### src/rtl/sparse_index_merge_ctrl_pkg.sv
// Shared definitions for the sparse index merge controller.
//   IDX_W_DEF / POS_W_DEF : default index and position widths
//   state_e               : merge sequencer states
//   head_t                : one-element holding register per input stream
package sparse_index_merge_ctrl_pkg;

  localparam int unsigned IDX_W_DEF = 32;
  localparam int unsigned POS_W_DEF = 16;

  typedef enum logic [2:0] {
    IDLE,
    FETCH,
    COMPARE,
    DECIDE,
    EMIT,
    DRAIN_A,
    DRAIN_B,
    DONE
  } state_e;

  typedef struct packed {
    logic [IDX_W_DEF-1:0] idx;
    logic                 last;
    logic                 full;
  } head_t;

endpackage

### src/rtl/sparse_index_merge_ctrl_cmp.sv
// Registered unsigned magnitude comparator, one cycle of latency.
//   clk     : clock
//   A, B    : operands
//   L, G, E : A<B, A>B, A==B from the previous cycle (mutually exclusive)
module sparse_index_merge_ctrl_cmp
  import sparse_index_merge_ctrl_pkg::*;
#(
  parameter int unsigned W = IDX_W_DEF
) (
  input  logic         clk,
  input  logic [W-1:0] A,
  input  logic [W-1:0] B,
  output logic         L,
  output logic         G,
  output logic         E
);

  logic l_d, g_d, e_d;
  logic l_q, g_q, e_q;

  always_comb begin
    l_d = (A < B);
    g_d = (A > B);
    e_d = (A == B);
  end

  always_ff @(posedge clk) begin
    l_q <= l_d;
    g_q <= g_d;
    e_q <= e_d;
  end

  assign L = l_q;
  assign G = g_q;
  assign E = e_q;

endmodule

### src/rtl/sparse_index_merge_ctrl.sv
// Intersects two ascending sparse index streams using one registered
// comparator; each common index is emitted with its position in both streams.
//   clk, rst_n                  : clock, async active-low reset
//   start                       : begin a merge (honoured only in IDLE)
//   a_valid/a_idx/a_last/a_ready: stream A (column indices)
//   b_valid/b_idx/b_last/b_ready: stream B (row indices)
//   m_valid/m_idx/m_a_pos/m_b_pos/m_ready : match output to the MAC stage
//   busy, done, match_count     : status
module sparse_index_merge_ctrl
  import sparse_index_merge_ctrl_pkg::*;
#(
  parameter int unsigned IDX_W = IDX_W_DEF,
  parameter int unsigned POS_W = POS_W_DEF
) (
  input  logic             clk,
  input  logic             rst_n,
  input  logic             start,
  input  logic             a_valid,
  input  logic [IDX_W-1:0] a_idx,
  input  logic             a_last,
  output logic             a_ready,
  input  logic             b_valid,
  input  logic [IDX_W-1:0] b_idx,
  input  logic             b_last,
  output logic             b_ready,
  output logic             m_valid,
  output logic [IDX_W-1:0] m_idx,
  output logic [POS_W-1:0] m_a_pos,
  output logic [POS_W-1:0] m_b_pos,
  input  logic             m_ready,
  output logic             busy,
  output logic             done,
  output logic [POS_W-1:0] match_count
);

  state_e           state_q, state_d;
  head_t            ha_q, ha_d, hb_q, hb_d;
  logic [POS_W-1:0] pa_q, pa_d, pb_q, pb_d;
  logic [POS_W-1:0] mc_q, mc_d;
  logic             cmp_l, cmp_g, cmp_e;
  logic             a_acc, b_acc;

  // Heads feed the comparator continuously; its result is only consumed in
  // DECIDE, one cycle after COMPARE presented stable heads.
  sparse_index_merge_ctrl_cmp #(
    .W (IDX_W)
  ) u_cmp (
    .clk (clk),
    .A   (ha_q.idx),
    .B   (hb_q.idx),
    .L   (cmp_l),
    .G   (cmp_g),
    .E   (cmp_e)
  );

  assign a_acc = a_valid & a_ready;
  assign b_acc = b_valid & b_ready;

  always_ff @(posedge clk or negedge rst_n) begin
    if (!rst_n) begin
      state_q <= IDLE;
      ha_q    <= '0;
      hb_q    <= '0;
      pa_q    <= '0;
      pb_q    <= '0;
      mc_q    <= '0;
    end else begin
      state_q <= state_d;
      ha_q    <= ha_d;
      hb_q    <= hb_d;
      pa_q    <= pa_d;
      pb_q    <= pb_d;
      mc_q    <= mc_d;
    end
  end

  always_comb begin
    state_d = state_q;
    ha_d    = ha_q;
    hb_d    = hb_q;
    pa_d    = pa_q;
    pb_d    = pb_q;
    mc_d    = mc_q;
    unique case (state_q)
      IDLE: begin
        if (start) begin
          ha_d    = '0;
          hb_d    = '0;
          pa_d    = '0;
          pb_d    = '0;
          mc_d    = '0;
          state_d = FETCH;
        end
      end
      FETCH: begin
        if (a_acc) begin
          ha_d.idx  = a_idx;
          ha_d.last = a_last;
          ha_d.full = 1'b1;
        end
        if (b_acc) begin
          hb_d.idx  = b_idx;
          hb_d.last = b_last;
          hb_d.full = 1'b1;
        end
        if (ha_d.full && hb_d.full) state_d = COMPARE;
      end
      COMPARE: state_d = DECIDE;
      DECIDE: begin
        unique case ({cmp_l, cmp_g, cmp_e})
          3'b100: begin
            ha_d.full = 1'b0;
            pa_d      = pa_q + POS_W'(1);
            state_d   = ha_q.last ? DRAIN_B : FETCH;
          end
          3'b010: begin
            hb_d.full = 1'b0;
            pb_d      = pb_q + POS_W'(1);
            state_d   = hb_q.last ? DRAIN_A : FETCH;
          end
          3'b001:  state_d = EMIT;
          default: state_d = COMPARE;
        endcase
      end
      EMIT: begin
        if (m_ready) begin
          mc_d      = mc_q + POS_W'(1);
          pa_d      = pa_q + POS_W'(1);
          pb_d      = pb_q + POS_W'(1);
          ha_d.full = 1'b0;
          hb_d.full = 1'b0;
          unique case ({ha_q.last, hb_q.last})
            2'b11:   state_d = DONE;
            2'b10:   state_d = DRAIN_B;
            2'b01:   state_d = DRAIN_A;
            default: state_d = FETCH;
          endcase
        end
      end
      // A held head that already carries last ends the drain without a
      // handshake; otherwise the head is discarded and upstream is pulled
      // until its last element goes by.
      DRAIN_A: begin
        ha_d.full = 1'b0;
        if ((ha_q.full && ha_q.last) || (a_acc && a_last)) state_d = DONE;
      end
      DRAIN_B: begin
        hb_d.full = 1'b0;
        if ((hb_q.full && hb_q.last) || (b_acc && b_last)) state_d = DONE;
      end
      DONE:    state_d = IDLE;
      default: state_d = IDLE;
    endcase
  end

  always_comb begin
    a_ready     = 1'b0;
    b_ready     = 1'b0;
    m_valid     = 1'b0;
    m_idx       = '0;
    m_a_pos     = '0;
    m_b_pos     = '0;
    done        = 1'b0;
    busy        = (state_q != IDLE);
    match_count = mc_q;
    unique case (state_q)
      FETCH: begin
        a_ready = !ha_q.full;
        b_ready = !hb_q.full;
      end
      EMIT: begin
        m_valid = 1'b1;
        m_idx   = ha_q.idx;
        m_a_pos = pa_q;
        m_b_pos = pb_q;
      end
      DRAIN_A: a_ready = !(ha_q.full && ha_q.last);
      DRAIN_B: b_ready = !(hb_q.full && hb_q.last);
      DONE:    done = 1'b1;
      default: ;
    endcase
  end

endmodule

### config.mk
export PLATFORM = asap7
export DESIGN_NAME = sparse_index_merge_ctrl
export DESIGN_NICKNAME = d
export VERILOG_FILES = /design/src/rtl/sparse_index_merge_ctrl_pkg.sv /design/src/rtl/sparse_index_merge_ctrl_cmp.sv /design/src/rtl/sparse_index_merge_ctrl.sv
export SDC_FILE = /design/constraint.sdc
export NUM_CORES = 1
export LEC_CHECK = 0
export BUFFER_PORTS_ARGS = -buffer_cell BUFx2_ASAP7_75t_R
export CAP_MARGIN = 30
export CELL_PAD_IN_SITES_DETAIL_PLACEMENT = 1
export CELL_PAD_IN_SITES_GLOBAL_PLACEMENT = 2
export CORE_MARGIN = 1
export CORE_UTILIZATION = 40
export CORNER = BC
export CTS_CLUSTER_DIAMETER = 25
export DETAILED_ROUTE_END_ITERATION = 16
export PLACE_DENSITY_LB_ADDON = 0.12
export SYNTH_ARGS = -nofsm -noshare
export SYNTH_HDL_FRONTEND = slang
export SYNTH_SLANG_ARGS = --single-unit
### constraint.sdc
# times in ps, capacitances in fF
create_clock -name clk -period 770 [get_ports clk]
set_clock_uncertainty 20 [all_clocks]
set_input_delay 115.5 -clock clk [delete_from_list [all_inputs] [get_ports clk]]
set_output_delay 115.5 -clock clk [all_outputs]
set_load 0.5 [all_outputs]
==> results of run 1 <==
[routing by layer]
metal	GRT usage, %	vias to the layer above	share of wire [%]
M7	0	-	0
M4	3.08	101	7.7
M6	0	0	0
M5	2.44	0	3.5
M3	18.3	384	50
M2	19.5	4473	39
M1	-	3121	-
[cells by family (layout without fill, tap and decap cells)]
| group | count (synthesis) | count (layout) | synth area share (%) |
|---|---|---|---|
| DFF | 122 | 122 | 43.1 |
| AOI/OAI and AO/OA | 180 | 180 | 18.2 |
| adders and majority gates | 1 | 1 | 0.123 |
| xor gates and xnor gates | 39 | 39 | 5.86 |
| and+or+nand+nor | 282 | 282 | 23.8 |
| buffers and inverters | 186 | 335 | 8.93 |
| other | 1 | 119 | 0.0410 |
[power groups by stage]
| stage | clock network (mW) | registers, mW | logic [mW] |
|---|---|---|---|
| after global placement | 0 | 0.400 | 0.542 |
| after floorplan | 0 | 0.374 | 0.503 |
| final | 0.270 | 0.396 | 0.546 |
| after CTS | 0.274 | 0.396 | 0.547 |
| after global routing | 0.282 | 0.403 | 0.577 |
| after detailed placement | 0 | 0.400 | 0.545 |
[cell usage in the layout, fill, tap and decap left out, types with 16 or more instances in the layout]
cell type,netlist,final
OR3x1,90,90
AND2x2,22,22
BUFx10,0,16
AND3x1,64,64
NAND2x1,16,16
TIEHIx1,1,119
AO21x1,85,85
OAI21x1,22,22
XNOR2x2,32,32
BUFx2,48,158
NOR2x1,43,43
INVx1,138,138
DFFASRHQNx1,119,119
[registers in the layout (all words and copies together) (netlist names), 3 cells and up]
register and flops:
ha_q 34, state_q 3, hb_q 34, match_count 16, pa_q 16, pb_q 16
[worst max-delay path: stages, from the launching register on]
cell	delay, ps
DFFASRHQNx1	74
AND2x2	70
NAND2x1	99
BUFx3	46
INVx1	19
BUFx2	18
[area by class of cell]
cell class	count	area [um^2]
Clock buffer	24	4.40
Tie cell	119	5.21
Fill cell	1875	134
Clock inverter	8	0.714
Sequential cell	122	46.0
Timing Repair Buffer	165	12.8
Multi-Input combinational cell	502	51.2
Inverter	138	6.04
Tap cell	120	3.50
[path summary, 6_finish.rpt]
kind	to	from	slack, ps
max	m_valid	state_q[1]	236
min	pb_q[5]	pb_q[5]	22
max reg2reg	pb_q[5]	state_q[1]	330
min reg2reg	pb_q[5]	pb_q[5]	22
max in group asynchronous	hb_q[21]	rst_n	595
min in group asynchronous	match_count[15]	rst_n	37
[per-stage QoR]
step / utilization [%] / total power [mW] / worst slack (ps)
2_1_floorplan: - / 0.877 / 464
3_3_place_gp: 46.9 / 0.942 / 304
3_5_place_dp: 46.9 / 0.945 / 297
4_1_cts: 48.8 / 1.22 / 231
5_1_grt: 49.1 / 1.26 / 218
6_report: 49.1 / 1.21 / 236
[cell usage after synthesis, drive strengths merged, types with 2 or more instances]
master | number | share of area [%]
NOR2 | 43 | 3.5
AO32 | 4 | 0.44
DFFASRHQN | 119 | 42
OA211 | 14 | 1.5
OA22 | 4 | 0.55
AOI211 | 2 | 0.33
DFFHQN | 3 | 0.82
OAI21 | 22 | 2.4
NAND2 | 16 | 1.3
AND5 | 2 | 0.22
AND3 | 64 | 5.2
AND4 | 8 | 0.76
XOR2 | 7 | 1.1
OA21 | 15 | 1.4
OR3 | 90 | 7.4
NOR3 | 2 | 0.30
AO221 | 8 | 1.1
BUF | 48 | 3.3
XNOR2 | 32 | 4.8
AOI22 | 4 | 0.55
OR4 | 14 | 1.4
INV | 138 | 5.7
AND2 | 22 | 1.8
AO22 | 8 | 0.98
OR5 | 7 | 0.76
OR2 | 14 | 1.1
AOI21 | 8 | 0.87
AO222 | 2 | 0.33
AO21 | 86 | 7.1
==> summary.md, run 1 <==
| Metric | Value |
|---|---|
| WHS Path Cells | `1` |
| CTS tree | `done` |
| Worst skew pair latency | `62 ps` |
| Residual DRC count | `0` |
| Synth Cell Area | `between 100 and 150 um^2` |
| WL/cell | `2.04 um` |
| Gate Count Post-Synth | `811` |
| Tmin final | `534 ps` |
| Setup TNS Final | `0 ps` |
| Worst min-delay path category | `reg2reg` |
| GRT Total Usage | `~8.9%` |
| Primary FF master, synth | `DFFASRHQNx1` |
| M4 wire length | `around 190 um` |
| Endpoints failing hold | `0` |
| Leakage | `approximately 66 nW` |
| CTS Hold Bufs | `0` |
| Worst r2r path cells | `8` |
| Starting density of the core | `40.4%` |
| Switching part of the total power | `between 30% and 40%` |
| Max Freq | `1870 MHz` |
| Worst-Margin Slew | `179 ps` |
| Rows | `60` |
| DR WL M3 | `roughly 1200 um` |
| Endpoints failing setup | `0` |
| TritonCTS Buffers | `17` |
| WP data arrival | `399 ps` |
| Largest net degree at the start of global routing | `68` |
| Final std cells w/o fill | `1198` |
| Peak supply drop | `0.00282 V` |
| CTS Sinks | `between 100 and 150` |
| Wire length on M2 | `955 um` |
| Fin Hold WS | `21.6 ps` |
| CTS root buf | `BUFx4` |
| Total setup buffers inserted after CTS | `0` |
| I/O Pins | `roughly 160` |
| Startpoint types | `flop` |
| Starting DRT DRC Count | `149` |
| Worst slew margin | `between 40 and 50%` |
| Vias in the first global route | `7787` |
| Max-cap violations | `0` |
| Synth warnings | `1` |
| CTS clock-pin slew for the worst setup and hold paths | `11 ps` |
| Core area | `264 um^2` |
| Grt ovf | `0` |
| WP data required | `635 ps` |
| Number of antenna diodes | `0` |
| Die width | `about 18 um` |
| Sequential share of power | `32.6%` |
| Final Slew Violations | `0` |
| Combinational fraction of design power | `45.1%` |
| Area grow syn2layout | `21.6%` |
| DP Cell Count | `around 1200` |
| Drt via density | `between 6 and 7` |
| Post-CTS Resized | `0` |
| Htree depth | `4` |
| Syn Area/Cell | `0.132 um^2` |
| Drt first pass iters | `4` |
| Critical-path maximum fanout | `42` |
| Gp weighted congestion | `0.534` |
| RSZ-0062 raised after global routing | `false` |
| Post-route ant nets | `0` |
| Synth Register Bits | `roughly 120` |
| Net Switching | `0.461 mW` |
| Max Root-Sink Buffers | `2` |
| Clock network fraction of design power | `22.3%` |
| Die ar. | `336 um^2` |
| Post-DP HPWL | `1720 um` |
| Sequential share of the synthesized area | `43.1%` |
| First-pass GRT wire length | `3910 um` |
| Final instance area | `130 um^2` |
| PwrDens | `9330 nW/um^2` |
| Routed WL | `2450 um` |
| CP Class | `reg2out` |
| Number of port buffers | `roughly 160` |
| FFs w/ async S/R, synth | `97.5%` |
| Layout cell share with drive strength beyond 1 | `28.9%` |
| Unique masters post-synth | `36` |
| Area after DPL | `124 um^2` |
| Worst setup EP type | `output port` |
| Final worst-path cycle share | `a little over two thirds` |
| Status | `finished, final reports clean` |
| Pint | `0.751 mW` |
| Via count | `8079` |
| Die Y | `approximately 18 um` |
| Final net count | `1137` |
Power figures use the tool's default switching activity.
==> inputs of run 2 (changes only) <==
--- a/config.mk
+++ b/config.mk
@@ -10,7 +10,7 @@
 export CELL_PAD_IN_SITES_DETAIL_PLACEMENT = 1
 export CELL_PAD_IN_SITES_GLOBAL_PLACEMENT = 2
 export CORE_MARGIN = 1
-export CORE_UTILIZATION = 40
+export CORE_UTILIZATION = 33
 export CORNER = BC
 export CTS_CLUSTER_DIAMETER = 25
 export DETAILED_ROUTE_END_ITERATION = 16
==> constraint.sdc (replaced) <==
# times in ps, capacitances in fF
create_clock -name clk -period 440 [get_ports clk]
set_clock_uncertainty 20 [all_clocks]
set_input_delay 66 -clock clk [delete_from_list [all_inputs] [get_ports clk]]
set_output_delay 66 -clock clk [all_outputs]
set_load 0.5 [all_outputs]
==> run 2 against run 1 <==
Net effect: combinational power rose by 78%; register-to-register slack got worse by 230 ps; routed wire length rose by 6.2%; non-clock buffer count rose by 69; sequential share of layout area fell by 1.3 points; die area rose by 19%; sequential cell count did not move; hold slack got worse by 15 ps.
==> summary.md, run 2 (synthesized netlist as in run 1, its figures left out) <==
| Metric | Value |
|---|---|
| TritonCTS Buffers | `17 (unchanged)` |
| Most frequent cells in the layout | `BUFx2, INVx1, DFFASRHQNx1, TIEHIx1, OR3x1` |
| Die ar. | `399 um^2 (+19%)` |
| Critical-path maximum fanout | `33 (-21%)` |
| DR WL M3 | `1250 um (+2.5%)` |
| I/O Pins | `157 (unchanged)` |
| Leakage | `68.5 nW (+3.9%)` |
| Starting density of the core | `33.4% (-7.0 points)` |
| Max Freq | `roughly 2600 MHz` |
| Routed WL | `2600 um (+6.2%)` |
| Worst slew margin | `34.4% (-9.7 points)` |
| Vias in the first global route | `8210 (+5.4%)` |
| Total setup buffers inserted after CTS | `0 (unchanged)` |
| Core area | `319 um^2 (+21%)` |
| GRT Total Usage | `8.02% (-0.83 points)` |
| Clock network fraction of design power | `22.1% (-0.2 points)` |
| Worst setup EP type | `output port` |
| Startpoint types | `flop` |
| Die width | `20.0 um (+9.0%)` |
| WP data arrival | `305 ps (-94 ps)` |
| Worst-Margin Slew | `210 ps (+31.1 ps)` |
| Tmin final | `391 ps` |
| Htree depth | `4 (unchanged)` |
| Final Worst Setup Slack | `49.5 ps (-186 ps)` |
| Area grow syn2layout | `26.3%` |
| CTS tree | `done` |
| Endpoints failing hold | `0 (unchanged)` |
| CP Class | `reg2out` |
| Worst skew pair latency | `63 ps (about the same)` |
| Final net count | `1206 (+6.1%)` |
| RSZ-0062 raised after global routing | `false` |
| Post-CTS Resized | `0 (unchanged)` |
| Fin Hold WS | `6.56 ps (-15.1 ps)` |
| CTS Hold Bufs | `67 (+67)` |
| Layout cell share with drive strength beyond 1 | `33.2% (+4.2 points)` |
| Largest regs | `ha_q (34), hb_q (34)` |
| Endpoints failing setup | `0 (unchanged)` |
| M4 wire length | `145 um (-23%)` |
| CTS Sinks | `122 (unchanged)` |
| Via count | `8273 (+2.4%)` |
| Starting DRT DRC Count | `237 (+59%)` |
| Gp weighted congestion | `0.529 (-0.94%)` |
| Net Switching | `0.803 mW (+74%)` |
| Combinational fraction of design power | `45.5% (+0.4 points)` |
| Max-cap violations | `0 (unchanged)` |
| Setup TNS Final | `0 ps (unchanged)` |
| Rows | `66 (+10%)` |
| Wire length on M2 | `1110 um (+16%)` |
| Grt ovf | `0 (unchanged)` |
| Drt first pass iters | `2 (-2)` |
| CTS clock-pin slew for the worst setup and hold paths | `13 ps (+2 ps)` |
| Die Y | `20.0 um (+9.0%)` |
| Worst R2R Setup Slack | `98 ps (-232 ps)` |
| Number of antenna diodes | `0 (unchanged)` |
| Sequential share of power | `32.4% (-0.2 points)` |
| PwrDens | `15800 nW/um^2 (+70%)` |
| Post-route ant nets | `0 (unchanged)` |
| Worst min-delay path category | `in2reg` |
| Pint | `1.33 mW (+78%)` |
| WP data required | `354 ps (-280 ps)` |
| Peak supply drop | `0.00373 V (+32%)` |
| Number of port buffers | `156 (unchanged)` |
| First-pass GRT wire length | `4150 um (+6.2%)` |
| Switching part of the total power | `37.6% (-0.44 points)` |
| Drt via density | `6.48 (-3.9%)` |
| Final worst-path cycle share | `between 80% and 90%` |
| Status | `finished, final reports clean` |
| CTS root buf | `BUFx4` |
| Post-DP HPWL | `1840 um (+6.8%)` |
| Residual DRC count | `0 (unchanged)` |
| Max Root-Sink Buffers | `2 (unchanged)` |
| DP Worst Slack | `99.9 ps (-197 ps)` |
| Final Slew Violations | `0 (unchanged)` |
| Commonest non-fill, non-tap cell in the layout | `BUFx2` |
| WL/cell | `2.04 um (-0.40%)` |
| Largest net degree at the start of global routing | `68 (unchanged)` |
[run 2: cell types whose count changed in the layout (fill, tap and decap cells not counted), sizes merged]
cell / change
BUF: +70
INV: -3
[run 2: path summary, 6_finish.rpt]
| check | cells past startpoint | endpoint | from |
|---|---|---|---|
| hold / removal | 3 | ha_q[17] | a_idx[15] |
| hold reg to reg | 1 | pb_q[5] | pb_q[5] |
| setup / recovery | 5 | m_valid | state_q[2] |
| setup reg to reg | 8 | pb_q[5] | state_q[2] |
| max in group asynchronous | 4 | pa_q[3] | rst_n |
| min in group asynchronous | 3 | pb_q[13] | rst_n |
[run 2: metrics by stage]
step	total power, mW	cells	utilization, %	area, um^2
2_1_floorplan	1.53	929	-	112
3_3_place_gp	1.66	1178	39.0	125
3_5_place_dp	1.67	1179	39.1	125
4_1_cts	2.16	1276	42.2	135
5_1_grt	2.23	1277	42.2	135
6_report	2.14	1277	42.2	135
[run 2: power groups by stage]
stage	Sequential, mW	Clock [mW]	Combinational [mW]
floorplan	0.655	0	0.879
CTS	0.694	0.480	0.981
global placement	0.700	0	0.961
global route	0.706	0.494	1.03
detailed placement	0.700	0	0.966
finish	0.692	0.473	0.973
[run 2: per-layer routing]
| layer | track usage (%) | vias up | share of wire, % |
|---|---|---|---|
| M1 | - | 3257 | - |
| M5 | 2.47 | 0 | 3.7 |
| M3 | 16.0 | 299 | 48 |
| M7 | 0 | - | 0 |
| M2 | 18.4 | 4621 | 43 |
| M4 | 2.31 | 96 | 5.6 |
| M6 | 0 | 0 | 0 |
[run 2: area by class of cell]
cell class | instances | area (um^2)
clock inverters | 5 | 0.394
well taps | 132 | 3.85
inverters | 138 | 6.04
flip-flops and latches | 122 | 46.0
tie cells | 119 | 5.21
multi-input cells | 502 | 51.2
fillers | 2131 | 185
repair buffers | 234 | 17.6
clock buffers | 25 | 4.64
[run 2: worst max-delay path: stages, from the launching register on]
cell and delay (ps):
DFFASRHQNx1 75, INVx1 46, NAND2x1 20, BUFx3 49
INVx1 24, BUFx2 20
